$ cat src/rtl/fetch_controller_if.sv
// -----------------------------------------------------------------------------
// fetch_controller_if
// Bus bundle between the fetch sequencer and its neighbours: the instruction
// memory request/response, the branch redirect input and the decode-side
// valid/ready instruction stream.
//   master : the fetch controller (drives imem_addr and inst_*)
//   slave  : memory/decode environment (drives imem_rdata, redirect_*, inst_ready)
// Signals:
//   imem_addr      byte address to instruction memory
//   imem_rdata     instruction word, valid in the same cycle as imem_addr
//   redirect_valid one-cycle branch/jump pulse
//   redirect_pc    new fetch target
//   inst_valid     head of prefetch FIFO is valid
//   inst_ready     decode accepts the head
//   inst_data      head instruction word
//   inst_pc        PC of the head instruction
// -----------------------------------------------------------------------------
interface fetch_controller_if #(
  parameter int ADDR_WIDTH = 32,
  parameter int DATA_WIDTH = 32
);
  logic [ADDR_WIDTH-1:0] imem_addr;
  logic [DATA_WIDTH-1:0] imem_rdata;
  logic                  redirect_valid;
  logic [ADDR_WIDTH-1:0] redirect_pc;
  logic                  inst_valid;
  logic                  inst_ready;
  logic [DATA_WIDTH-1:0] inst_data;
  logic [ADDR_WIDTH-1:0] inst_pc;

  modport master (
    output imem_addr,
    input  imem_rdata,
    input  redirect_valid,
    input  redirect_pc,
    output inst_valid,
    input  inst_ready,
    output inst_data,
    output inst_pc
  );

  modport slave (
    input  imem_addr,
    output imem_rdata,
    output redirect_valid,
    output redirect_pc,
    input  inst_valid,
    output inst_ready,
    input  inst_data,
    input  inst_pc
  );
endinterface

$ cat src/rtl/fetch_controller.sv
// -----------------------------------------------------------------------------
// fetch_controller
// Instruction-fetch sequencer. Owns the PC, addresses a combinational
// instruction memory, buffers {pc, word} pairs in a small prefetch FIFO and
// hands them to decode over valid/ready. A redirect flushes the FIFO and
// re-steers the PC to the word-aligned target.
// Ports:
//   clk            rising-edge clock
//   rst            synchronous active-high reset
//   fetch_en       permit new fetches (low freezes the PC, FIFO still drains)
//   bus            fetch_controller_if.master (memory, redirect, decode stream)
// Optional build macro FETCH_PERF_EN adds:
//   perf_fetch_cnt  pushes into the FIFO (wraps at 2^32)
//   perf_stall_cnt  cycles with fetch_en high while in FULL (wraps at 2^32)
// -----------------------------------------------------------------------------
module fetch_controller #(
  parameter int                    ADDR_WIDTH = 32,
  parameter int                    DATA_WIDTH = 32,
  parameter logic [ADDR_WIDTH-1:0] RESET_PC   = 32'h0000_0000,
  parameter int                    FIFO_DEPTH = 2
) (
  input  logic clk,
  input  logic rst,
  input  logic fetch_en,
  fetch_controller_if.master bus
`ifdef FETCH_PERF_EN
  ,
  output logic [31:0] perf_fetch_cnt,
  output logic [31:0] perf_stall_cnt
`endif
);

  localparam int PTR_W = $clog2(FIFO_DEPTH);
  localparam int CNT_W = $clog2(FIFO_DEPTH + 1);
  localparam logic [CNT_W-1:0]      DEPTH_CNT = CNT_W'(FIFO_DEPTH);
  localparam logic [ADDR_WIDTH-1:0] PC_STEP   = ADDR_WIDTH'(4);

  typedef enum logic [1:0] {
    IDLE  = 2'd0,
    FETCH = 2'd1,
    FULL  = 2'd2
  } state_t;

  state_t                state_r;
  logic [ADDR_WIDTH-1:0] fetch_pc_r;
  logic [CNT_W-1:0]      count_r;
  logic [PTR_W-1:0]      rd_ptr_r;
  logic [PTR_W-1:0]      wr_ptr_r;
  logic [ADDR_WIDTH-1:0] pc_mem_r   [FIFO_DEPTH];
  logic [DATA_WIDTH-1:0] data_mem_r [FIFO_DEPTH];
  logic                  inst_valid_r;
  logic [DATA_WIDTH-1:0] inst_data_r;
  logic [ADDR_WIDTH-1:0] inst_pc_r;

  logic                  pop_s;
  logic                  push_s;
  logic [CNT_W-1:0]      count_next_s;
  logic [PTR_W-1:0]      rd_next_s;
  logic [PTR_W-1:0]      wr_next_s;
  logic [ADDR_WIDTH-1:0] fetch_pc_next_s;
  logic                  head_valid_s;
  logic [DATA_WIDTH-1:0] head_data_s;
  logic [ADDR_WIDTH-1:0] head_pc_s;
  state_t                state_next_s;

  // Redirect targets are forced word-aligned, so the two low bits are dropped.
  logic redirect_lsb_unused_s;
  assign redirect_lsb_unused_s = ^bus.redirect_pc[1:0];

  assign bus.imem_addr  = fetch_pc_r;
  assign bus.inst_valid = inst_valid_r;
  assign bus.inst_data  = inst_data_r;
  assign bus.inst_pc    = inst_pc_r;

  // Next-state computation: handshake, FIFO bookkeeping, next head and FSM.
  always_comb begin
    pop_s           = inst_valid_r & bus.inst_ready & ~bus.redirect_valid;
    push_s          = fetch_en & ~bus.redirect_valid & ((count_r < DEPTH_CNT) | pop_s);
    count_next_s    = count_r;
    rd_next_s       = rd_ptr_r;
    wr_next_s       = wr_ptr_r;
    fetch_pc_next_s = fetch_pc_r;
    head_valid_s    = 1'b0;
    head_data_s     = '0;
    head_pc_s       = '0;
    state_next_s    = state_r;

    if (bus.redirect_valid) begin
      count_next_s    = '0;
      rd_next_s       = '0;
      wr_next_s       = '0;
      fetch_pc_next_s = {bus.redirect_pc[ADDR_WIDTH-1:2], 2'b00};
    end else begin
      case ({push_s, pop_s})
        2'b10:   count_next_s = count_r + CNT_W'(1);
        2'b01:   count_next_s = count_r - CNT_W'(1);
        default: count_next_s = count_r;
      endcase
      if (pop_s) begin
        rd_next_s = rd_ptr_r + PTR_W'(1);
      end else begin
        rd_next_s = rd_ptr_r;
      end
      if (push_s) begin
        wr_next_s       = wr_ptr_r + PTR_W'(1);
        fetch_pc_next_s = fetch_pc_r + PC_STEP;
      end else begin
        wr_next_s       = wr_ptr_r;
        fetch_pc_next_s = fetch_pc_r;
      end
    end

    // The next head is either an older entry or the word being written this
    // cycle (FIFO empty, or the only entry is popped while pushing).
    if (bus.redirect_valid || (count_next_s == CNT_W'(0))) begin
      head_valid_s = 1'b0;
      head_data_s  = '0;
      head_pc_s    = '0;
    end else if (push_s && (wr_ptr_r == rd_next_s)) begin
      head_valid_s = 1'b1;
      head_data_s  = bus.imem_rdata;
      head_pc_s    = fetch_pc_r;
    end else begin
      head_valid_s = 1'b1;
      head_data_s  = data_mem_r[rd_next_s];
      head_pc_s    = pc_mem_r[rd_next_s];
    end

    if (bus.redirect_valid) begin
      state_next_s = fetch_en ? FETCH : IDLE;
    end else if (!fetch_en) begin
      state_next_s = IDLE;
    end else if ((count_next_s == DEPTH_CNT) && !pop_s) begin
      state_next_s = FULL;
    end else begin
      state_next_s = FETCH;
    end
  end

  // Control state, PC, pointers, FSM and registered decode-side outputs.
  always_ff @(posedge clk) begin
    if (rst) begin
      state_r      <= IDLE;
      fetch_pc_r   <= RESET_PC;
      count_r      <= '0;
      rd_ptr_r     <= '0;
      wr_ptr_r     <= '0;
      inst_valid_r <= 1'b0;
      inst_data_r  <= '0;
      inst_pc_r    <= '0;
    end else begin
      state_r      <= state_next_s;
      fetch_pc_r   <= fetch_pc_next_s;
      count_r      <= count_next_s;
      rd_ptr_r     <= rd_next_s;
      wr_ptr_r     <= wr_next_s;
      inst_valid_r <= head_valid_s;
      inst_data_r  <= head_data_s;
      inst_pc_r    <= head_pc_s;
    end
  end

  // FIFO storage; entries are qualified by count, so no reset is needed.
  always_ff @(posedge clk) begin
    if (push_s && !rst) begin
      data_mem_r[wr_ptr_r] <= bus.imem_rdata;
      pc_mem_r[wr_ptr_r]   <= fetch_pc_r;
    end else begin
      data_mem_r[wr_ptr_r] <= data_mem_r[wr_ptr_r];
      pc_mem_r[wr_ptr_r]   <= pc_mem_r[wr_ptr_r];
    end
  end

`ifdef FETCH_PERF_EN
  // Performance counters: pushes and fetch-enabled cycles spent in FULL.
  always_ff @(posedge clk) begin
    if (rst) begin
      perf_fetch_cnt <= 32'd0;
      perf_stall_cnt <= 32'd0;
    end else begin
      if (push_s) begin
        perf_fetch_cnt <= perf_fetch_cnt + 32'd1;
      end else begin
        perf_fetch_cnt <= perf_fetch_cnt;
      end
      if (fetch_en && (state_r == FULL)) begin
        perf_stall_cnt <= perf_stall_cnt + 32'd1;
      end else begin
        perf_stall_cnt <= perf_stall_cnt;
      end
    end
  end
`endif

endmodule

$ cat src/flat_wrapper.sv
// flat-port wrapper written by rule: the top's interface ports become plain ports
module fetch_controller_flat 
#(
  parameter int                    ADDR_WIDTH = 32,
  parameter int                    DATA_WIDTH = 32,
  parameter logic [ADDR_WIDTH-1:0] RESET_PC   = 32'h0000_0000,
  parameter int                    FIFO_DEPTH = 2
)
  (clk, rst, fetch_en, bus_imem_addr, bus_imem_rdata, bus_redirect_valid, bus_redirect_pc, bus_inst_valid, bus_inst_ready, bus_inst_data, bus_inst_pc);
  fetch_controller_if #(.ADDR_WIDTH(ADDR_WIDTH), .DATA_WIDTH(DATA_WIDTH)) bus_i ();
  input  logic clk;
  input  logic rst;
  input  logic fetch_en;
  output wire logic [$bits(bus_i.imem_addr)-1:0] bus_imem_addr;
  input wire logic [$bits(bus_i.imem_rdata)-1:0] bus_imem_rdata;
  input wire logic [$bits(bus_i.redirect_valid)-1:0] bus_redirect_valid;
  input wire logic [$bits(bus_i.redirect_pc)-1:0] bus_redirect_pc;
  output wire logic [$bits(bus_i.inst_valid)-1:0] bus_inst_valid;
  input wire logic [$bits(bus_i.inst_ready)-1:0] bus_inst_ready;
  output wire logic [$bits(bus_i.inst_data)-1:0] bus_inst_data;
  output wire logic [$bits(bus_i.inst_pc)-1:0] bus_inst_pc;
  assign bus_imem_addr = bus_i.imem_addr;
  assign bus_i.imem_rdata = bus_imem_rdata;
  assign bus_i.redirect_valid = bus_redirect_valid;
  assign bus_i.redirect_pc = bus_redirect_pc;
  assign bus_inst_valid = bus_i.inst_valid;
  assign bus_i.inst_ready = bus_inst_ready;
  assign bus_inst_data = bus_i.inst_data;
  assign bus_inst_pc = bus_i.inst_pc;
  fetch_controller #(.ADDR_WIDTH(ADDR_WIDTH), .DATA_WIDTH(DATA_WIDTH), .RESET_PC(RESET_PC), .FIFO_DEPTH(FIFO_DEPTH)) u_core (.clk(clk), .rst(rst), .fetch_en(fetch_en), .bus(bus_i));
endmodule
$ cat config.mk
export PLATFORM = ihp-sg13g2
export DESIGN_NAME = fetch_controller_flat
export DESIGN_NICKNAME = d
export VERILOG_FILES = /design/src/rtl/fetch_controller_if.sv /design/src/rtl/fetch_controller.sv /design/src/flat_wrapper.sv
export SDC_FILE = /design/constraint.sdc
export NUM_CORES = 1
export LEC_CHECK = 0
export ABC_AREA = 0
export CAP_MARGIN = 20
export CORE_MARGIN = 35
export CORE_UTILIZATION = 40
export CTS_BUF_LIST = sg13g2_buf_16
export CTS_CLUSTER_SIZE = 8
export DETAILED_ROUTE_END_ITERATION = 8
export DONT_BUFFER_PORTS = 1
export PLACE_DENSITY_LB_ADDON = 0.05
export SETUP_SLACK_MARGIN = 0.2
export SYNTH_ARGS = -nofsm -noshare
export SYNTH_HDL_FRONTEND = slang
export SYNTH_SLANG_ARGS = --single-unit
$ cat constraint.sdc
create_clock -name clk -period 3.2 [get_ports clk]
set_clock_uncertainty 0.1 [all_clocks]
set_input_delay 0.64 -clock clk [delete_from_list [all_inputs] [get_ports clk]]
set_output_delay 0.64 -clock clk [all_outputs]
set_load 0.01 [all_outputs]
### Word level (Yosys, flattened, before mapping)

Memory sizes are Yosys's and may differ from the RTL's. A register that Yosys moved wholly into a read port is not among the register bits.
Cells that the tools add are included.

* flip-flop bits (word level): 37
* logic and storage cells: 45
* input port bits: 69
* memories: 2
* memory bits (writable): 128

Memory list
* u_core.data_mem_r: depth 2, bits a word 32, read ports 1, clocked after memory_dff 1, wr ports 1, RTL line fetch_controller.sv:50 `logic [DATA_WIDTH-1:0] data_mem_r [FIFO_DEPTH];`
* u_core.pc_mem_r: depth 2, bits a word 32, read ports 1, clocked after memory_dff 1, wr ports 1, RTL line fetch_controller.sv:49 `logic [ADDR_WIDTH-1:0] pc_mem_r [FIFO_DEPTH];`

* muxes and demuxes: 12
* bitwise gates (word level): 8
* reductions and logical operators: 8
* add/subtract/negate cells: 5
* order comparisons: 1
* equal/unequal tests: 3

Operator list (count)
* $mux 32: 4
* $add 32x3->32 const B: 1
* $mux 1: 6
* $and 1x1->1: 4
* $pmux 2 s2: 1
* $reduce_or 2->1: 2
* $or 1x1->1: 3
* $add 1x1->1 const B: 2
* $add 2x1->2 const B: 1
* $eq 2x1->1 const B: 1
* $eq 2x2->1 const B: 1
* $logic_not 2->1: 1
* $lt 2x2->1 const B: 1
* $mux 2: 1
* $reduce_and 2->1: 1
* $reduce_bool 2->1: 1
* $sub 2x1->2 const B: 1
* $logic_and 1x1->1: 1
* $logic_not 1->1: 1
* $logic_or 1x1->1: 1
* $ne 0x0->1: 1
* $not 1->1: 1

### Logic depth before layout (Yosys ltp)

Gate-level depths: netlist of the first run.

* depth in word-level cells: 10
* gate-level depth with buffers: 9

### Worst setup path after synthesis of the first run

No wires, ideal clock.

* path kind: in2reg
* start: input bus_inst_ready
* end: register u_core.inst_data_r[0] (netlist: u_core.bus.inst_data[0]), read port of u_core.data_mem_r
* required time: 2.969 ns
* setup slack: 1.490 ns
* data arrival time: 1.479 ns
* setup time: 0.131 ns
* path buffers: 4
* cell stages on the path: 9
* cells stage by stage: nand2_2 > buf_4 > mux2_1 > buf_4 > xnor2_1 > buf_4 > buf_4 > a221oi_1 > nor3_1

* cells in the longest elaborated chain, start to end: 10
* elaborated cells between the ends (all ways): 13
* those cells by class: 2 x eq/ne; 4 x mux; 4 x bitwise; 3 x reduce/logical

RTL lines
* start: declaration: RTL line flat_wrapper.sv:19 `input wire logic [$bits(bus_i.inst_ready)-1:0] bus_inst_ready;`
* $and 1x1->1 * (2 in series): RTL line fetch_controller.sv:77 `pop_s = inst_valid_r & bus.inst_ready & ~bus.redirect_valid;`
* $or 1x1->1: RTL line fetch_controller.sv:78 `push_s = fetch_en & ~bus.redirect_valid & ((count_r < DEPTH_CNT) | pop_s);`
* $and 1x1->1: RTL line fetch_controller.sv:78
* $eq 2x1->1 or $eq 2x2->1 (tied branches): RTL line fetch_controller.sv:94 `case ({push_s, pop_s})`
* $pmux 2 s2: RTL line fetch_controller.sv:94
* $mux 2: RTL line fetch_controller.sv:88 `if (bus.redirect_valid) begin`
* $logic_not 2->1: RTL line fetch_controller.sv:115 `if (bus.redirect_valid || (count_next_s == CNT_W'(0))) begin`
* $logic_or 1x1->1: RTL line fetch_controller.sv:115
* $reduce_or 2->1 (no source line)
* end: declaration: RTL line fetch_controller.sv:52 `logic [DATA_WIDTH-1:0] inst_data_r;`

Mark *: on every way between the ends. The rest lies on a longest branch, timed or not.
A chain may end at the register's enable or synchronous reset.

### Worst setup path after layout of the first run

* start: input bus_inst_ready
* end: register u_core.inst_pc_r[30] (netlist: u_core.bus.inst_pc[30]), read port of u_core.pc_mem_r

* cells in the longest elaborated chain, start to end: 10
* elaborated cells between the ends (all ways): 13
* those cells by class: 2 x eq/ne; 4 x mux; 4 x bitwise; 3 x reduce/logical

RTL lines
* $and 1x1->1 * (2 in series): RTL line fetch_controller.sv:77
* $or 1x1->1: RTL line fetch_controller.sv:78
* $and 1x1->1: RTL line fetch_controller.sv:78
* $eq 2x1->1 or $eq 2x2->1 (tied branches): RTL line fetch_controller.sv:94
* $pmux 2 s2: RTL line fetch_controller.sv:94
* $mux 2: RTL line fetch_controller.sv:88
* $logic_not 2->1: RTL line fetch_controller.sv:115
* $logic_or 1x1->1: RTL line fetch_controller.sv:115
* $reduce_or 2->1 (no source line)
* end: declaration: RTL line fetch_controller.sv:53 `logic [ADDR_WIDTH-1:0] inst_pc_r;`

Marked as above.

==> results of run 1 <==
[metrics by stage]
| stage | hold WS [ps] | setup slack [ps] | util | total power [mW] |
|---|---|---|---|---|
| after floorplan | 197 | 1490 | - | 4.80 |
| final | 211 | 815 | 0.471 | 7.19 |
| after CTS | 214 | 739 | 0.471 | 7.24 |
| after detailed placement | 208 | 458 | 0.438 | 4.92 |
| after global routing | 218 | 591 | 0.471 | 7.43 |
| after global placement | 207 | 508 | 0.438 | 4.91 |
[worst max-delay path by stage]
stage	end	cells past startpoint
after floorplan	u_core.bus.inst_data[0]	9
after global placement	u_core.bus.inst_pc[30]	9
after detailed placement	u_core.bus.inst_pc[30]	9
after CTS	u_core.bus.inst_pc[30]	9
after global routing	u_core.bus.inst_pc[30]	9
final	u_core.bus.inst_pc[30]	9
[layer usage]
layer	up-vias	routed length (µm)
Metal2	3210	20200
Metal4	0	508
Metal3	103	19000
Metal1	3704	-
Metal5	-	0
[cell usage in the layout (no fill, tap or decap), drive strengths merged, types with 15 or more instances in the layout]
cell type and instances:
nor3 129, mux2 127, nor2 15, nor2b 63, a21oi 29, o21ai 34
a221oi 62, dfrbpq 221, tiehi 221, xor2 23, nand4 17, nand2 19
buf 143
[critical path, delay by kind of cell]
kind            cells  cell delay, ps
compound gates      1              90
simple gates        2             220
buf+inv             4             820
mux                 1             250
xor+xnor            1             350
[flip-flops by register name, indices dropped and copies added (netlist names)]
signal	count
u_core.data_mem_r	64
u_core.pc_mem_r	60
u_core.bus.inst_data	32
u_core.bus.imem_addr	30
u_core.bus.inst_pc	30
u_core.count_r	2
u_core.bus.inst_valid	1
u_core.rd_ptr_r	1
u_core.wr_ptr_r	1
[power by group through the flow]
stage               clock, mW  sequential, mW  combinational (mW)
detailed placement          0            4.40               0.512
global placement            0            4.40               0.510
global route             2.45            4.40               0.579
CTS                      2.35            4.38               0.518
finish                   2.31            4.37               0.517
floorplan                   0            4.33               0.468
[final cells by class]
type	count	area, µm²
multi-input cells	562	6800
repair buffers	110	809
inverters	8	45.4
fillers	2599	24300
flip-flops and latches	221	10800
clock inverters	1	10.9
tie cells	225	1630
clock buffers	33	1500
[logic make-up after synthesis]
family                    synth area share
DFF                                  0.573
xor gates and xnor gates            0.0253
AOI/OAI and AO/OA                   0.0802
other                             0.000768
buffers and inverters               0.0665
and+or+nand+nor                      0.132
muxes                                0.122
==> reports/qor.txt, run 1 <==
Int Pwr -> 6.00 mW
Most Crowded Layer GR -> Metal2
FF-to-FF setup slack -> 950 ps
first-pass GRT wire length -> 57500 µm
Final Cell Area -> 21600 µm²
Post-CTS Setup Repair Bufs -> 0
PwrDens -> 333 nW/µm²
Yosys top cell by area -> dfrbpq_1
hold path depth -> 1
Synth area leaders -> dfrbpq_1 (57%), mux2_1 (12%), nor3_1 (6.1%)
antenna violations before repair -> 0
CP startpoint -> bus_inst_ready
I/O Buffers -> 0
total of max-cap violations -> 0
CP Launch Type -> primary input
ratio of cells with drive above 1 in the final layout -> 0.0405
fin nets -> 1230
Reg clk slew, reported paths -> 20 ps
drt first pass iters -> 5
Metal3 Use GR -> 0.109
Clk network pwr share -> 0.321
RR Startpoint -> u_core.bus.inst_valid
vias in the first global route -> 7247
hold path endpoint -> u_core.pc_mem_r[0][12]
Slowest cell on crit path -> xnor2_1
GRT overflow -> 0
via count -> 7017
TritonCTS Sinks -> 221
top-count cell post-synth -> dfrbpq_1
ANT nets after route -> 0
RePlAce Congestion -> 0.532
synth cell count leaders -> dfrbpq_1 (221), nor3_1 (128), mux2_1 (125), nor2b_1 (63), a221oi_1 (62)
H-tree Lvls -> 2
Primary FF master, synth -> dfrbpq_1
Routed WL -> 39700 µm
DP HPWL -> 30800 µm
FF-to-FF path depth -> 9
die height -> 287 µm
endpoint class of the critical path -> flop
CP peak stage delay -> 350 ps
Synth cell types -> 32
post-synthesis area per instance -> 20.9 µm²
status -> finished clean
I/O pins -> 166
Tmin final -> 2380 ps
fin cells -> 1160
Psw -> 1.19 mW
Critical Path RT -> 3200 ps
final hold vios -> 0
Max Clk Rate -> 419 MHz
Sw Ratio -> 0.166
Taps Inserted -> 0
CTS max path bufs -> 3
Final setup violation count -> 0
wire per inst -> 34.3 µm
Initial Utilization -> 0.412
max-slew violation count -> 0
Total GRT Usage -> 0.0624
Layout Area Growth over Synthesis -> 14.4%
Seq pwr share -> 0.607
Metal2 Usage GRT -> 0.144
Num CTS Buffers -> 33
full die area -> 82600 µm²
worst-path fanout max -> 8
yosys warns -> 1
worst-margin pin slew -> 438 ps
post-CTS sizing -> 0
Mapped Cells -> 903
Pleak -> 1640 nW
Post-DP Area -> 20100 µm²
setup TNS -> 0 ps
RSZ-0062 raised after global routing -> false
Crit Reg-Reg Endpoint -> u_core.bus.inst_pc[30]
VDD IR-drop max -> 4.39 mV
Hold-fix buffers, CTS -> 0
largest net degree at the start of global routing -> 14
clock root buffer -> buf_16
DRC Markers -> 0
GR Util Metal4 -> 0
placed insts -> 1126
final critical-path share of the clock period -> 0.745
antenna fix cells -> 0
Hold Crit Start -> u_core.pc_mem_r[0][12]
Die X -> 287 µm
critical path data arrival time -> 2390 ps
Synth top area share -> 0.573
Post-Syn Area -> 18900 µm²
row count -> 56
CTS tree -> built
DRT iter0 DRCs -> 292
vias per cell -> 6.05
core area -> 45900 µm²
sequential area share after synthesis -> 0.573
Comb pwr share -> 0.072
critical path type -> in -> reg
clock latency at the later pin of the worst-skew pair -> 250 ps
FF+latch count, synth -> 221
Hold Path Class -> reg -> reg
critical path, cell by cell -> nand2_2 -> mux2_1 -> buf_1 -> xnor2_1 -> buf_1 -> buf_2 -> buf_2 -> a221oi_1 -> nor3_1
max_slew headroom -> 0.825
pins over their fanout limit -> 0
Note: power is estimated with default switching activity, not from simulation.
==> run 2: changes to the inputs <==
--- a/config.mk
+++ b/config.mk
@@ -5,7 +5,7 @@
 export SDC_FILE = /design/constraint.sdc
 export NUM_CORES = 1
 export LEC_CHECK = 0
-export ABC_AREA = 0
+export ABC_AREA = 1
 export CAP_MARGIN = 20
 export CORE_MARGIN = 35
 export CORE_UTILIZATION = 40
==> constraint.sdc (replaced) <==
create_clock -name clk -period 2.1 [get_ports clk]
set_clock_uncertainty 0.1 [all_clocks]
set_input_delay 0.42 -clock clk [delete_from_list [all_inputs] [get_ports clk]]
set_output_delay 0.42 -clock clk [all_outputs]
set_load 0.01 [all_outputs]
==> reports/qor.txt, run 2 <==
status -> complete, but fails checks
failing checks -> negative setup slack
commonest non-fill, non-tap cell in the layout -> tiehi
max_slew headroom -> 0.903 (+0.0780)
Pleak -> 1480 nW (-9.3%)
Setup WS post-layout -> -136 ps (-951 ps)
Hold Path Class -> in -> reg
largest net degree at the start of global routing -> 35 (+21)
critical path type -> reg -> reg
wire per inst -> 26.5 µm (-23%)
critical path, cell by cell -> nand2_2 -> nor3_2 -> nand4_1 -> nor3_2 -> nand4_1 -> buf_2 -> nor3_2 -> nand4_1 -> buf_2 -> nor3_2 -> nand4_1 -> buf_1 -> buf_1 -> buf_1 -> buf_2 -> o21ai_1 -> a21o_1
synth cell count leaders -> dfrbpq_1 (221), nand2_1 (217), o21ai_1 (157), a21oi_1 (129), buf_1 (86)
Synth area leaders -> dfrbpq_1 (59%), nand2_1 (8.6%), o21ai_1 (7.8%)
pins over their fanout limit -> 0 (unchanged)
Reg clk slew, reported paths -> 30 ps (about the same)
CP Launch Type -> flop
core area -> 44500 µm² (-3.1%)
CP peak stage delay -> 210 ps (-140 ps)
Largest register FFs -> 64 (unchanged)
row count -> 55 (-1.8%)
Yosys top cell by area -> dfrbpq_1
FF+latch count, synth -> 221 (unchanged)
DRT iter0 DRCs -> 240 (-18%)
VDD IR-drop max -> 8.47 mV (+93%)
worst-margin pin slew -> 242 ps (-195 ps)
TritonCTS Sinks -> 221 (unchanged)
placed insts -> 1410 (+25%)
commonest cells after routing, fill and taps aside -> tiehi (221), dfrbpq_1 (218), nand2_1 (212), o21ai_1 (157), a21oi_1 (129)
Slowest cell on crit path -> nand4_1
worst-path fanout max -> 3 (-5)
Primary FF master, synth -> dfrbpq_1
Finished Core Util -> 0.502 (+0.0308)
fin nets -> 1519 (+23%)
critical path data arrival time -> 2270 ps (-120 ps)
Layout Area Growth over Synthesis -> 21.7%
Max Clk Rate -> 447 MHz
CTS tree -> built
antenna fix cells -> 0 (unchanged)
Mapped Cells -> 1124 (+24%)
Post-Syn Area -> 18300 µm² (-3.0%)
Critical Path RT -> 2130 ps (-1070 ps)
clock root buffer -> buf_16
drt first pass iters -> 4 (-1)
post-synthesis area per instance -> 16.3 µm² (-22%)
Tmin final -> 2240 ps
I/O Buffers -> 0 (unchanged)
I/O pins -> 166 (unchanged)
final critical-path share of the clock period -> 1.06
DRC Markers -> 0 (unchanged)
GRT overflow -> 0 (unchanged)
Sequential cell area -> 10800 µm² (about the same)
Num CTS Buffers -> 33 (unchanged)
Taps Inserted -> 0 (unchanged)
Final setup violation count -> 9 (+9)
via count -> 7623 (+8.6%)
area of the multi-input gates -> 6490 µm² (-4.6%)
Initial Utilization -> 0.412 (+0.000562)
first-pass GRT wire length -> 57000 µm (-0.84%)
Synth cell types -> 25 (-22%)
RePlAce Congestion -> 0.517 (-2.8%)
Top reg by flops -> u_core.data_mem_r
ratio of cells with drive above 1 in the final layout -> 0.0732 (+0.0326)
full die area -> 80700 µm² (-2.2%)
max-slew violation count -> 0 (unchanged)
vias per cell -> 5.26 (-13%)
clock latency at the later pin of the worst-skew pair -> 250 ps (about the same)
die height -> 284 µm (-1.1%)
H-tree Lvls -> 2 (unchanged)
DP HPWL -> 30100 µm (-2.3%)
Synth top area share -> 0.590 (+0.0175)
PwrDens -> 485 nW/µm² (+46%)
RSZ-0062 raised after global routing -> true
final hold vios -> 0 (unchanged)
Routed WL -> 38300 µm (-3.5%)
Total GRT Usage -> 0.0610 (-0.00147)
vias in the first global route -> 7929 (+9.4%)
Die X -> 284 µm (-1.1%)
ANT nets after route -> 0 (unchanged)
endpoint class of the critical path -> flop
total of max-cap violations -> 0 (unchanged)
CTS max path bufs -> 3 (unchanged)
antenna violations before repair -> 0 (unchanged)
sequential area share after synthesis -> 0.590 (+0.0175)
fin cells -> 1449 (+25%)
yosys warns -> 1 (unchanged)
Fill cells -> 2628 (+1.1%)
top-count cell post-synth -> dfrbpq_1
## run 2: cells by family after synthesis
kind of cell	Yosys count	share of synthesized area
DFF	221	0.590
AOI/OAI and AO/OA	316	0.159
xor gates and xnor gates	13	0.0103
other	2	0.000791
and+or+nand+nor	408	0.182
buffers and inverters	164	0.0576
## run 2: layer usage
metal,routed length [µm],part of all wire,track usage
Metal3,17600,0.46,0.104
Metal5,0,0,0
Metal4,89,0.0023,0
Metal2,20600,0.54,0.143
## run 2: path summary, 6_finish.rpt
check                                        startpoint                        to  slack [ps]  cells after the start
worst max register to register  u_core.bus.imem_addr[3]  u_core.bus.imem_addr[25]        -140                     17
worst min register to register   u_core.pc_mem_r[1][26]    u_core.pc_mem_r[1][26]         180                      2
worst min-delay path                                rst   u_core.bus.imem_addr[3]         130                      1
worst max-delay path            u_core.bus.imem_addr[3]  u_core.bus.imem_addr[25]        -140                     17
## run 2: final cells by class
| cell class | instances | area share |
|---|---|---|
| Tie cell | 225 | 0.0731 |
| Multi-Input combinational cell | 737 | 0.291 |
| Clock buffer | 33 | 0.0670 |
| Inverter | 77 | 0.0196 |
| Clock inverter | 1 | 0.000488 |
| Sequential cell | 221 | 0.485 |
| Timing Repair Buffer | 155 | 0.0640 |
## run 2: report_power, final
group	total (mW)	internal [mW]	switching, mW
logic	0.792	0.378	0.414
registers	6.53	6.35	0.180
clock network	3.50	2.29	1.21
total	10.8	9.02	1.80
## run 2: stage by stage
| step | setup TNS [ps] | hold slack (ps) | power (mW) | worst slack [ps] | cell area, µm² |
|---|---|---|---|---|---|
| floorplan | -2090 | 166 | 7.13 | -323 | 20000 |
| global route | -2520 | 109 | 11.2 | -303 | 22300 |
| detailed placement | -460 | 179 | 7.37 | -91.9 | 20700 |
| CTS | -612 | 112 | 10.9 | -96.4 | 22300 |
| finish | -968 | 126 | 10.8 | -136 | 22300 |
| global placement | -456 | 176 | 7.36 | -97.7 | 20700 |
## run 2: what timing repair did
action                                  CTS  global route
setup buffers                             4             1
pin swaps                                 1             1
hold buffers                              0             0
gates resized for setup                   5            10
endpoints found under the setup margin   10            70
## run 2: critical path: cells and delay by family, from the launching register on
kind            cells  cell delay [ps]
compound gates      2              210
buf+inv             6              560
flops               1              180
simple gates        9             1080
==> run 3: changes to the inputs <==
==> constraint.sdc (replaced) <==
create_clock -name clk -period 1.95 [get_ports clk]
set_clock_uncertainty 0.1 [all_clocks]
set_input_delay 0.39 -clock clk [delete_from_list [all_inputs] [get_ports clk]]
set_output_delay 0.39 -clock clk [all_outputs]
set_load 0.01 [all_outputs]
==> reports/qor.txt, run 3 (same netlist as run 2, synthesis figures left out) <==
Die X -> 284 µm (unchanged)
Largest register FFs -> 64 (unchanged)
RePlAce Congestion -> 0.512 (-0.87%)
row count -> 55 (unchanged)
I/O pins -> 166 (unchanged)
Metal2 WL -> 21200 µm (+2.7%)
Finished Core Util -> 0.514 (+0.0122)
Reg clk slew, reported paths -> 20 ps (about the same)
max_slew headroom -> 0.903 (about the same)
commonest cells after routing, fill and taps aside -> tiehi (221), dfrbpq_1 (218), nand2_1 (210), o21ai_1 (157), a21oi_1 (124)
Taps Inserted -> 0 (unchanged)
Num CTS Buffers -> 33 (unchanged)
Total GRT Usage -> 0.0619 (+0.000899)
antenna fix cells -> 0 (unchanged)
worst-margin pin slew -> 242 ps (-0.118 ps)
Final setup violation count -> 12 (+3)
largest net degree at the start of global routing -> 35 (unchanged)
ANT nets after route -> 0 (unchanged)
final critical-path share of the clock period -> 1.12 (+0.0523)
failing checks -> negative setup slack
max-slew violation count -> 0 (unchanged)
TritonCTS Sinks -> 221 (unchanged)
Fin Hold WS -> 98.9 ps (-26.9 ps)
DP HPWL -> 30300 µm (+0.63%)
critical path type -> reg -> reg
worst-path fanout max -> 6 (+3)
pins over their fanout limit -> 0 (unchanged)
endpoint class of the critical path -> flop
Max Clk Rate -> 459 MHz (+2.7%)
die height -> 284 µm (unchanged)
Critical Path RT -> 1970 ps (-160 ps)
core area -> 44500 µm² (unchanged)
critical path data arrival time -> 2190 ps (-80 ps)
drt first pass iters -> 4 (unchanged)
H-tree Lvls -> 2 (unchanged)
ratio of cells with drive above 1 in the final layout -> 0.0977 (+0.0245)
status -> complete, but fails checks
WP buf/inv -> 3 (-3)
full die area -> 80700 µm² (unchanged)
vias per cell -> 5.31 (+0.91%)
I/O Buffers -> 0 (unchanged)
Hold Path Class -> in -> reg
clock latency at the later pin of the worst-skew pair -> 250 ps (about the same)
Place WS -> -279 ps (-187 ps)
Setup WS post-layout -> -228 ps (-92.2 ps)
CP most frequent cell -> nor3_2
CP peak stage delay -> 200 ps (about the same)
Metal4 wire length -> 356 µm (+300%)
Slowest cell on crit path -> nand4_1
crit-path leading delay family -> simple AND/OR/NAND/NOR gates
via count -> 7772 (+2.0%)
first-pass GRT wire length -> 57800 µm (+1.3%)
critical path, cell by cell -> nand2_2 -> nor3_2 -> nand4_1 -> nor3_2 -> nand4_1 -> buf_2 -> nor3_2 -> nand4_1 -> buf_2 -> nor3_2 -> nand4_1 -> nor3_2 -> buf_8 -> nand3_1 -> nand2_1 -> nand2_1 -> o21ai_1
CP Launch Type -> flop
setup TNS -> -2000 ps (-1030 ps)
clock root buffer -> buf_16
VDD IR-drop max -> 11.0 mV (+30%)
Initial Utilization -> 0.412 (unchanged)
RSZ-0062 raised after global routing -> true
fin nets -> 1534 (+0.99%)
Tmin final -> 2180 ps (-57.8 ps)
Hold-fix buffers, CTS -> 0 (unchanged)
final hold vios -> 0 (unchanged)
total of max-cap violations -> 0 (unchanged)
Pleak -> 1470 nW (-0.75%)
CTS tree -> built
GRT overflow -> 0 (unchanged)
CTS max path bufs -> 3 (unchanged)
vias in the first global route -> 8192 (+3.3%)
DR WL Metal3 -> 17300 µm (-2.2%)
Routed WL -> 38800 µm (+1.2%)
PwrDens -> 512 nW/µm² (+5.6%)
wire per inst -> 26.5 µm (+0.12%)
antenna violations before repair -> 0 (unchanged)
DRC Markers -> 0 (unchanged)
commonest non-fill, non-tap cell in the layout -> tiehi
DRT iter0 DRCs -> 303 (+26%)
Design Power -> 11.7 mW (+8.1%)
Top reg by flops -> u_core.data_mem_r
Layout Area Growth over Synthesis -> 24.7%
-- run 3: metal layers --
layer,GRT usage,vias up,part of all wire
Metal1,-,4301,-
Metal2,0.150,3419,0.55
Metal3,0.102,52,0.44
Metal4,0,0,0.0092
Metal5,0,-,0
-- run 3: worst register-to-register path, stage by stage, from the launching register on --
cell and delay (ps):
dfrbpq_2 180, nand2_2 60, nor3_2 80, nand4_1 200, nor3_2 120, nand4_1 130
buf_2 110, nor3_2 80, nand4_1 110, buf_2 110, nor3_2 100, nand4_1 170
nor3_2 140, buf_8 110, nand3_1 90, nand2_1 50, nand2_1 50, o21ai_1 40
-- run 3: stage by stage --
step | instances | instance area (µm²)
final | 1464 | 22900
after global routing | 1464 | 22900
after CTS | 1461 | 22600
after detailed placement | 1418 | 21000
after global placement | 1417 | 21000
after floorplan | 1347 | 20000
-- run 3: area by class of cell --
class,count,area [µm²]
Clock inverter,1,10.9
Clock buffer,33,1500
Sequential cell,221,10800
Tie cell,225,1630
Inverter,77,430
Timing Repair Buffer,170,1930
Multi-Input combinational cell,737,6540
Fill cell,2548,21600
-- run 3: repair_timing --
action	4_1_cts	5_1_grt
setup buffers	9	3
setup endpoints to repair	41	84
pin swaps	2	7
gates resized for setup	6	37
-- run 3: power breakdown --
| part | total (mW) | internal, mW | switching [mW] |
|---|---|---|---|
| registers | 7.03 | 6.84 | 0.190 |
| logic | 0.906 | 0.441 | 0.465 |
| clock network | 3.77 | 2.47 | 1.30 |
| total | 11.7 | 9.74 | 1.96 |
-- run 3: final timing paths --
path	slack (ps)	start	cells past startpoint	endpoint
setup / recovery	-230	u_core.bus.imem_addr[3]	17	u_core.bus.imem_addr[28]
hold / removal	100	rst	1	u_core.bus.imem_addr[3]
setup reg to reg	-230	u_core.bus.imem_addr[3]	17	u_core.bus.imem_addr[28]
hold reg to reg	180	u_core.data_mem_r[1][8]	2	u_core.data_mem_r[1][8]
